### config.mk
export PLATFORM = ihp-sg13g2
export DESIGN_NAME = ram_arbiter
export DESIGN_NICKNAME = d
export VERILOG_FILES = /design/src/rtl/ram_arbiter.sv
export SDC_FILE = /design/constraint.sdc
export NUM_CORES = 1
export LEC_CHECK = 0
export ABC_AREA = 1
export BUFFER_PORTS_ARGS = -buffer_cell sg13g2_buf_1
export CAP_MARGIN = 25
export CORE_UTILIZATION = 33
export CTS_BUF_LIST = sg13g2_buf_4 sg13g2_buf_8
export CTS_CLUSTER_DIAMETER = 150
export CTS_CLUSTER_SIZE = 6
export DETAILED_ROUTE_END_ITERATION = 10
export GPL_TIMING_DRIVEN = 0
export PLACE_DENSITY = 0.68
export SYNTH_ARGS = -nofsm -noshare
export SYNTH_HDL_FRONTEND = slang
export SYNTH_SLANG_ARGS = --single-unit
export TNS_END_PERCENT = 50
### constraint.sdc
create_clock -name clk_i -period 1.45 [get_ports clk_i]
set_input_delay 0.2175 -clock clk_i [delete_from_list [all_inputs] [get_ports clk_i]]
set_output_delay 0.2175 -clock clk_i [all_outputs]
set_load 0.01 [all_outputs]
### src/rtl/ram_arbiter.sv
// ram_arbiter: lets the CPU and the DMA engine share the single-port data RAM.
//
// Each access is a req/ack handshake. When both sides request at once the grant alternates
// (round-robin). The DMA can hold the bus for a burst by raising dma_lock_i, but only for
// MAX_LOCK grants in a row while the CPU is waiting, so the CPU is never starved.
// Optional feature: define ARB_STATS_EN to add conflict_cnt_o.
//
// Ports:
//   clk_i, rst_ni              clock (rising edge), asynchronous active-low reset
//   conflict_cnt_o             (ARB_STATS_EN only) number of IDLE cycles with both requests
//                              high; stops counting at 0xFFFF
//   cpu_req_i/we_i/addr_i/     CPU request and access fields, held until cpu_ack_o
//   wdata_i
//   cpu_ack_o, cpu_rdata_o     one-cycle completion pulse; read data, valid with the ack
//   dma_req_i/we_i/addr_i/     DMA request and access fields, held until dma_ack_o
//   wdata_i, dma_lock_i        dma_lock_i asks to keep the bus for the next DMA access
//   dma_ack_o, dma_rdata_o     one-cycle completion pulse; read data, valid with the ack
//   ram_cs_o/we_o/addr_o/      registered RAM controls
//   wdata_o
//   ram_rdata_i                RAM read data, valid one cycle after ram_cs_o
module ram_arbiter #(
    parameter int unsigned ADDR_W   = 8,
    parameter int unsigned DATA_W   = 8,
    parameter int unsigned MAX_LOCK = 16
) (
    input  logic              clk_i,
    input  logic              rst_ni,
`ifdef ARB_STATS_EN
    output logic [15:0]       conflict_cnt_o,
`endif
    input  logic              cpu_req_i,
    input  logic              cpu_we_i,
    input  logic [ADDR_W-1:0] cpu_addr_i,
    input  logic [DATA_W-1:0] cpu_wdata_i,
    output logic              cpu_ack_o,
    output logic [DATA_W-1:0] cpu_rdata_o,
    input  logic              dma_req_i,
    input  logic              dma_we_i,
    input  logic [ADDR_W-1:0] dma_addr_i,
    input  logic [DATA_W-1:0] dma_wdata_i,
    input  logic              dma_lock_i,
    output logic              dma_ack_o,
    output logic [DATA_W-1:0] dma_rdata_o,
    output logic              ram_cs_o,
    output logic              ram_we_o,
    output logic [ADDR_W-1:0] ram_addr_o,
    output logic [DATA_W-1:0] ram_wdata_o,
    input  logic [DATA_W-1:0] ram_rdata_i
);

    localparam int unsigned LockW = $clog2(MAX_LOCK + 1);
    localparam logic [LockW-1:0] MaxLock = LockW'(MAX_LOCK);

    typedef enum logic [1:0] {StIdle, StAccess, StAck} state_e;

    state_e            state_q, state_d;
    logic              cs_q, cs_d;
    logic              we_q, we_d;
    logic [ADDR_W-1:0] addr_q, addr_d;
    logic [DATA_W-1:0] wdata_q, wdata_d;
    logic              gnt_dma_q, gnt_dma_d;    // owner of the access in flight
    logic              last_dma_q, last_dma_d;  // owner of the most recent grant
    logic              lock_q, lock_d;          // dma_lock_i seen at the last DMA grant
    logic [LockW-1:0]  lock_cnt_q, lock_cnt_d;
    logic              cpu_ack_q, cpu_ack_d;
    logic              dma_ack_q, dma_ack_d;
    logic [DATA_W-1:0] cpu_rdata_q, cpu_rdata_d;
    logic [DATA_W-1:0] dma_rdata_q, dma_rdata_d;

    logic lock_win;
    logic pick_dma;

    // The lock only decides ties; a lone requester always wins.
    assign lock_win = last_dma_q & lock_q & (lock_cnt_q < MaxLock);
    assign pick_dma = dma_req_i & (~cpu_req_i | lock_win | ~last_dma_q);

    always_comb begin
        state_d     = state_q;
        cs_d        = 1'b0;
        we_d        = 1'b0;
        addr_d      = addr_q;
        wdata_d     = wdata_q;
        gnt_dma_d   = gnt_dma_q;
        last_dma_d  = last_dma_q;
        lock_d      = lock_q;
        lock_cnt_d  = lock_cnt_q;
        cpu_ack_d   = 1'b0;
        dma_ack_d   = 1'b0;
        cpu_rdata_d = cpu_rdata_q;
        dma_rdata_d = dma_rdata_q;
        unique case (state_q)
            StIdle: begin
                if (cpu_req_i || dma_req_i) begin
                    state_d    = StAccess;
                    cs_d       = 1'b1;
                    gnt_dma_d  = pick_dma;
                    last_dma_d = pick_dma;
                    if (pick_dma) begin
                        we_d    = dma_we_i;
                        addr_d  = dma_addr_i;
                        wdata_d = dma_wdata_i;
                        lock_d  = dma_lock_i;
                        // Count only the locked grants taken while the CPU is waiting.
                        if (!cpu_req_i) begin
                            lock_cnt_d = '0;
                        end else if (dma_lock_i && (lock_cnt_q < MaxLock)) begin
                            lock_cnt_d = lock_cnt_q + 1'b1;
                        end
                    end else begin
                        we_d       = cpu_we_i;
                        addr_d     = cpu_addr_i;
                        wdata_d    = cpu_wdata_i;
                        lock_cnt_d = '0;
                    end
                end
            end
            StAccess: begin
                state_d = StAck;
            end
            StAck: begin
                state_d = StIdle;
                // Read data is latched for writes as well; the requester ignores it.
                if (gnt_dma_q) begin
                    dma_ack_d   = 1'b1;
                    dma_rdata_d = ram_rdata_i;
                end else begin
                    cpu_ack_d   = 1'b1;
                    cpu_rdata_d = ram_rdata_i;
                end
            end
            default: begin
                state_d = StIdle;
            end
        endcase
    end

    always_ff @(posedge clk_i or negedge rst_ni) begin
        if (!rst_ni) begin
            state_q     <= StIdle;
            cs_q        <= 1'b0;
            we_q        <= 1'b0;
            addr_q      <= '0;
            wdata_q     <= '0;
            gnt_dma_q   <= 1'b0;
            last_dma_q  <= 1'b1;  // CPU wins the first tie after reset
            lock_q      <= 1'b0;
            lock_cnt_q  <= '0;
            cpu_ack_q   <= 1'b0;
            dma_ack_q   <= 1'b0;
            cpu_rdata_q <= '0;
            dma_rdata_q <= '0;
        end else begin
            state_q     <= state_d;
            cs_q        <= cs_d;
            we_q        <= we_d;
            addr_q      <= addr_d;
            wdata_q     <= wdata_d;
            gnt_dma_q   <= gnt_dma_d;
            last_dma_q  <= last_dma_d;
            lock_q      <= lock_d;
            lock_cnt_q  <= lock_cnt_d;
            cpu_ack_q   <= cpu_ack_d;
            dma_ack_q   <= dma_ack_d;
            cpu_rdata_q <= cpu_rdata_d;
            dma_rdata_q <= dma_rdata_d;
        end
    end

`ifdef ARB_STATS_EN
    logic [15:0] conflict_q;

    always_ff @(posedge clk_i or negedge rst_ni) begin
        if (!rst_ni) begin
            conflict_q <= '0;
        end else if ((state_q == StIdle) && cpu_req_i && dma_req_i &&
                     (conflict_q != 16'hFFFF)) begin
            conflict_q <= conflict_q + 16'd1;
        end
    end

    assign conflict_cnt_o = conflict_q;
`endif

    assign cpu_ack_o   = cpu_ack_q;
    assign dma_ack_o   = dma_ack_q;
    assign cpu_rdata_o = cpu_rdata_q;
    assign dma_rdata_o = dma_rdata_q;
    assign ram_cs_o    = cs_q;
    assign ram_we_o    = we_q;
    assign ram_addr_o  = addr_q;
    assign ram_wdata_o = wdata_q;

endmodule

==> results of run 1 <==
cell type report:
type	instances	area (sq um)
sequential	46	2253
clock buffer	9	130.6
multi-input combinational	138	1172
buffer	6	88.91
clock inverter	2	10.89
timing repair buffer	98	711.2
fill	696	6200
inverter	28	161.5
final timing paths:
path | from | end | slack [ns] | depth (start not counted)
hold reg to reg | state_q[1] | state_q[1] | 0.27 | 1
hold / removal | cpu_we_i | ram_we_o | 0.15 | 3
max in group asynchronous | rst_ni | ram_wdata_o[2] | 0.58 | 4
min in group asynchronous | rst_ni | dma_rdata_o[7] | 0.27 | 2
setup / recovery | state_q[0] | ram_wdata_o[6] | 0.15 | 7
setup reg to reg | state_q[0] | ram_wdata_o[6] | 0.15 | 7
cells in the final DEF, fill, tap and decap left out, drive strengths merged, types with 2 or more instances in the layout:
master / Yosys / routed
a21oi: 10 / 10
a22oi: 9 / 9
buf: 6 / 113
dfrbpq: 46 / 46
inv: 28 / 30
nand2: 72 / 72
nand3: 9 / 9
nor2: 8 / 8
nor2b: 5 / 5
nor3: 2 / 2
o21ai: 19 / 19
tightest hold or removal path, delay by kind of cell:
family                 cells  cell delay (ns)
and+or+nand+nor            1             0.03
AOI/OAI and AO/OA          1             0.04
buffers and inverters      1             0.05
cell families after synthesis:
group / share of synthesized area [%]
muxes: 0.4936
AOI/OAI and AO/OA: 10.16
and+or+nand+nor: 20.83
DFF: 61.31
buffers and inverters: 6.812
xor gates and xnor gates: 0.3949
flip-flops by register name (all words and copies together), names as in the netlist, 2 cells and up:
register	cells
ram_wdata_o	8
lock_cnt_q	5
ram_addr_o	8
cpu_rdata_o	8
state_q	2
dma_rdata_o	8
report_power, final:
part | internal, mW | total (mW) | switching (mW)
clock network | 0.233 | 0.512 | 0.279
logic | 0.487 | 1.19 | 0.699
registers | 2.48 | 2.64 | 0.159
stage by stage:
stage	cells	setup WS, ns	hold slack, ns
after floorplan	218	0.5484	0.2366
after global placement	300	-0.1648	0.2472
after detailed placement	316	-0.02716	0.2541
after CTS	327	0.1373	0.1382
after global routing	327	0.02276	0.1345
final	327	0.1492	0.1458
metal layers:
layer	vias up	global-route usage, %	wire [microns]
Metal4	0	0	8
Metal1	955	-	-
Metal3	4	9.124	3551
Metal5	-	0	0
Metal2	737	13.94	4396
==> run_results.csv, run 1 <==
group,metric,value,unit
clocking,cts.path.max_buffers,2,
timing,hold_violations,0,
place,hpwl,6419,microns
synth,synthCells,218,
timing,drv_fanout,0,
timing,rsz0062_at_grt,"false",
power_and_ir_drop,ir_worst_vdd,7847,uV
floorplan,die_y,140.5,microns
global_route,grt_usage,5.628,%
clocking,cts_setup_buffers,0,
setup_path,path_cells,"nor2_1 -> o21ai_1 -> buf_4 -> buf_1 -> buf_2 -> buf_1 -> a22oi_1",
floorplan,dieArea,0.01975,sq mm
routing,drt-initial-drc-count,96,
clocking,ctsResizeCount,0,
setup_path,critical_path.top_delay_family,"buffers and inverters",
clocking,cts_buffers,9,
synth,yosysSeqAreaShare,61.31,%
place,gp_congestion,0.4893,
global_route,antenna_found_initial,0,
floorplan,fp-row-count,27,
setup_path,cp-start-kind,"register",
global_route,grt_pass1_vias,1817,
final_layout,fin_util,42.21,%
synth,syn_avg_cell_area,16.86,sq um
setup_path,crit_type,"reg2reg",
routing,drc_errors,0,
setup_path,slowest_stage,"dfrbpq_1",
clocking,hold_buffers,0,
global_route,grt-ovfl-total,0,
timing,setup_tns,0,ns
job,maxCapViolCount,0,
final_layout,fin_nets,374,
clocking,insertion_delay,0.23,ns
routing,wl_per_cell,24.33,microns
timing,fmax,768.8,MHz
run_status,status,"complete, no violations",
synth,yosys_register_bits,46,
final_layout,drive_gt1_share,7.951,%
synth,ys_warn_count,1,
synth,synthFlopType,"dfrbpq_1",
timing,setup_viol,0,
clocking,cts_tree,"built",
timing,worst_slew_pin_slew,0.2507,ns
floorplan,core-area,0.01073,sq mm
routing,routed_wl,7956,microns
global_route,grt_start_max_net_pins,9,
floorplan,pin_count,83,
synth,syn_area,0.003676,sq mm
floorplan,die_w,140.5,microns
setup_path,cp_common_cell,"buf_1",
routing,viasPerCell,5.187,
timing,max_slew_margin,90.00,%
timing,maxSlewViolCount,0,
setup_path,crit_path_end_kind,"register",
synth,synth_area_leaders,"dfrbpq_1 61%, nand2_1 13%, o21ai_1 4.7%",
final_layout,fin_area,0.004529,sq mm
setup_path,required,1.55,ns
routing,vias,1696,
setup_path,slowest_delay,0.20,ns
min_path,hp-class,"in2reg",
place,io_buffers,82,
synth,yosysUniqueCellTypes,22,
clocking,numClockSinks,46,
setup_path,cp_max_fo,8,
synth,synth.most_common_cell,"nand2_1",
timing,fin_crit_sh,89.71,%
power_and_ir_drop,p_per_area,957.9,mW/mm^2
synth,ys_top_cells_by_count,"67 x nand2_1, 46 x dfrbpq_1, 25 x inv_1",
clocking,clk_pin_slew,0.05,ns
setup_path,arrival,1.40,ns
power_and_ir_drop,total_power,4.338,mW
routing,drt_pass1_iterations,4,
clocking,clock-root-buffer,"buf_4",
setup_path,critical_path_buf_inv_count,4,
clocking,h-tree-depth,3,
floorplan,n_tap_cell,0,
synth,synthesis.nets,265,
floorplan,start_util,34.26,%
power_and_ir_drop,p_leak,401.3,nW
timing,fin_crit,1.301,ns
synth,synth_top_cell_by_area,"dfrbpq_1",
final_layout,area_growth,23.20,%
final_layout,num_antenna_cells,0,
timing,final.setup_skew,0.005996,ns
routing,ant_nets,0,
synth,synthDominantCellAreaShare,61.31,%
global_route,grt_pass1_wl,12120,microns
place,placed_area,0.004387,sq mm
No activity file was read; power rests on OpenSTA's default activity.
==> run 2: changes to the inputs <==
Settings changed: ABC_AREA 1 to unset, CORE_MARGIN set to 25.
==> run 2 against run 1 <==
Fmax rose by 8.9%. Sequential share of layout area fell by 1.1 points. Power is 5.1% higher. Hold slack improved by 0.013 ns. Setup slack better by 0.11 ns. First-iteration DRC count fell by 38%. Sequential power about the same. Wire length up 19%. Clock-buffer cell count is the same. Critical path type unchanged. Largest cell class unchanged.
==> run_results.csv, run 2 <==
group,metric,value,unit
final_layout,num_antenna_cells,0,
synth,synth.most_common_cell,"nand3_1",
synth,syn_avg_cell_area,19.87,sq um
global_route,antenna_found_initial,0,
final_layout,layoutNonFillerInstCount,300,
min_path,hold_depth,3,
setup_path,crit_path_end_kind,"register",
place,place_worst_setup_slack,0.1396,ns
timing,maxSlewViolCount,0,
floorplan,start_util,34.88,%
timing,fmax,836.9,MHz
routing,drt_pass1_iterations,4,
setup_path,cp_max_fo,8,
routing,drt-initial-drc-count,60,
synth,synth_top_cell_by_area,"dfrbpq_1",
timing,hold_violations,0,
clocking,ctsResizeCount,0,
timing,fin_crit_sh,82.41,%
routing,ant_nets,0,
timing,max_slew_margin,89.40,%
final_layout,final_common_cell,"buf_1",
synth,ys_warn_count,1,
synth,ys_top_cells_by_count,"50 x nand3_1, 46 x dfrbpq_1, 23 x nand2_1",
floorplan,dieArea,0.02464,sq mm
power_and_ir_drop,total_power,4.557,mW
place,gp_congestion,0.5598,
floorplan,die_y,157.0,microns
clocking,cts_tree,"built",
routing,wl_metal4,286,microns
floorplan,pin_count,83,
clocking,hold_buffers,0,
timing,rsz0062_at_grt,"false",
global_route,grt_usage,5.269,%
floorplan,n_tap_cell,0,
clocking,numClockSinks,46,
job,maxCapViolCount,0,
final_layout,fin_util,42.82,%
routing,wl_metal3,4620,microns
timing,setup_tns,0,ns
final_layout,fin_area,0.004636,sq mm
synth,synth_area_leaders,"dfrbpq_1 60%, nand3_1 12%, mux2_1 8.2%",
setup_path,required,1.56,ns
timing,drv_fanout,0,
timing,final.setup_skew,0.003764,ns
routing,metal2_length,4541,microns
global_route,grt_pass1_vias,1920,
routing,drc_errors,0,
global_route,grt_start_max_net_pins,9,
final_layout,area_growth,22.78,%
clocking,insertion_delay,0.23,ns
synth,yosysSeqAreaShare,59.68,%
setup_path,crit_type,"reg2reg",
routing,routed_wl,9478,microns
synth,syn_area,0.003776,sq mm
place,io_buffers,82,
timing,hold-worst-slack,0.1587,ns
power_and_ir_drop,p_per_area,983.1,mW/mm^2
routing,wl_per_cell,31.59,microns
power_and_ir_drop,ir_worst_vdd,9385,uV
synth,synthesis.nets,237,
floorplan,die_w,157.0,microns
clocking,cts_setup_buffers,0,
timing,setup_viol,0,
timing,fin_crit,1.195,ns
clocking,clk_pin_slew,0.05,ns
synth,synthDominantCellAreaShare,59.68,%
floorplan,fp-row-count,27,
final_layout,drive_gt1_share,7.333,%
synth,synthCells,190,
final_layout,layout_common_cells,"100 x buf_1, 50 x nand3_1, 46 x dfrbpq_1, 23 x nand2_1, 17 x mux2_1",
place,post-place-cells,289,
run_status,status,"complete, no violations",
synth,yosysUniqueCellTypes,25,
clocking,h-tree-depth,3,
synth,synthFlopType,"dfrbpq_1",
final_layout,fin_nets,347,
place,hpwl,7731,microns
global_route,grt_pass1_wl,13680,microns
routing,viasPerCell,5.840,
setup_path,cp-start-kind,"register",
routing,vias,1752,
timing,worst_slew_pin_slew,0.2658,ns
clocking,cts_buffers,9,
power_and_ir_drop,p_leak,408.5,nW
clocking,clock-root-buffer,"buf_4",
setup_path,r2r_cells,9,
min_path,hp-class,"in2reg",
place,placed_area,0.004494,sq mm
setup_path,arrival,1.31,ns
global_route,grt-ovfl-total,0,
clocking,cts.path.max_buffers,2,
timing,setup_slack,0.2551,ns
synth,yosys_register_bits,46,
floorplan,core-area,0.01083,sq mm
## run 2: cell types whose count changed after synthesis, sizes merged, moves of 4 or more
| cell | change |
|---|---|
| nand2 | -49 |
| nand3 | +41 |
| inv | -22 |
| mux2 | +16 |
| o21ai | -14 |
| a22oi | -8 |
| buf | +6 |
| nor2 | -6 |
| a21oi | -4 |
## run 2: logic make-up after synthesis
logic type	Yosys count	share of synthesized area, %
buffers and inverters	18	6.055
AO/OA/AOI/OAI	15	4.084
AND/OR/NAND/NOR	94	22.01
flip-flops	46	59.68
multiplexers	17	8.169
## run 2: final cells by class
| type | instances | area (sq um) |
|---|---|---|
| multi-input cells | 126 | 1294 |
| plain buffers | 12 | 183.3 |
| inverters | 6 | 45.36 |
| clock inverters | 2 | 10.89 |
| clock buffers | 9 | 130.6 |
| flip-flops and latches | 46 | 2253 |
| fillers | 669 | 6191 |
| repair buffers | 99 | 718.5 |
## run 2: metal layers
metal	vias up	GRT usage (%)	part of all wire [%]
Metal3	33	9.000	49
Metal1	921	-	-
Metal2	796	11.98	48
Metal4	2	0.4508	3.0
Metal5	-	0	0.31
## run 2: worst max-delay path: stages (launching register included)
cell and delay [ns]:
dfrbpq_1 0.19, or2_1 0.11, buf_4 0.09, or2_1 0.11
buf_4 0.11, inv_8 0.05, buf_8 0.07, buf_1 0.17
nand3_1 0.12, nand3_1 0.06
## run 2: final timing paths
kind | from | slack (ns) | end
max in group asynchronous | rst_ni | 0.43 | cpu_rdata_o[6]
min reg2reg | state_q[1] | 0.26 | state_q[1]
min in group asynchronous | rst_ni | 0.30 | ram_wdata_o[6]
max | state_q[0] | 0.26 | ram_addr_o[6]
max reg2reg | state_q[0] | 0.26 | ram_addr_o[6]
min | dma_we_i | 0.16 | ram_we_o
## run 2: power breakdown
part           total [mW]  switching [mW]  internal [mW]
registers            2.66           0.175           2.48
logic                1.39           0.729          0.657
clock network       0.513           0.280          0.232
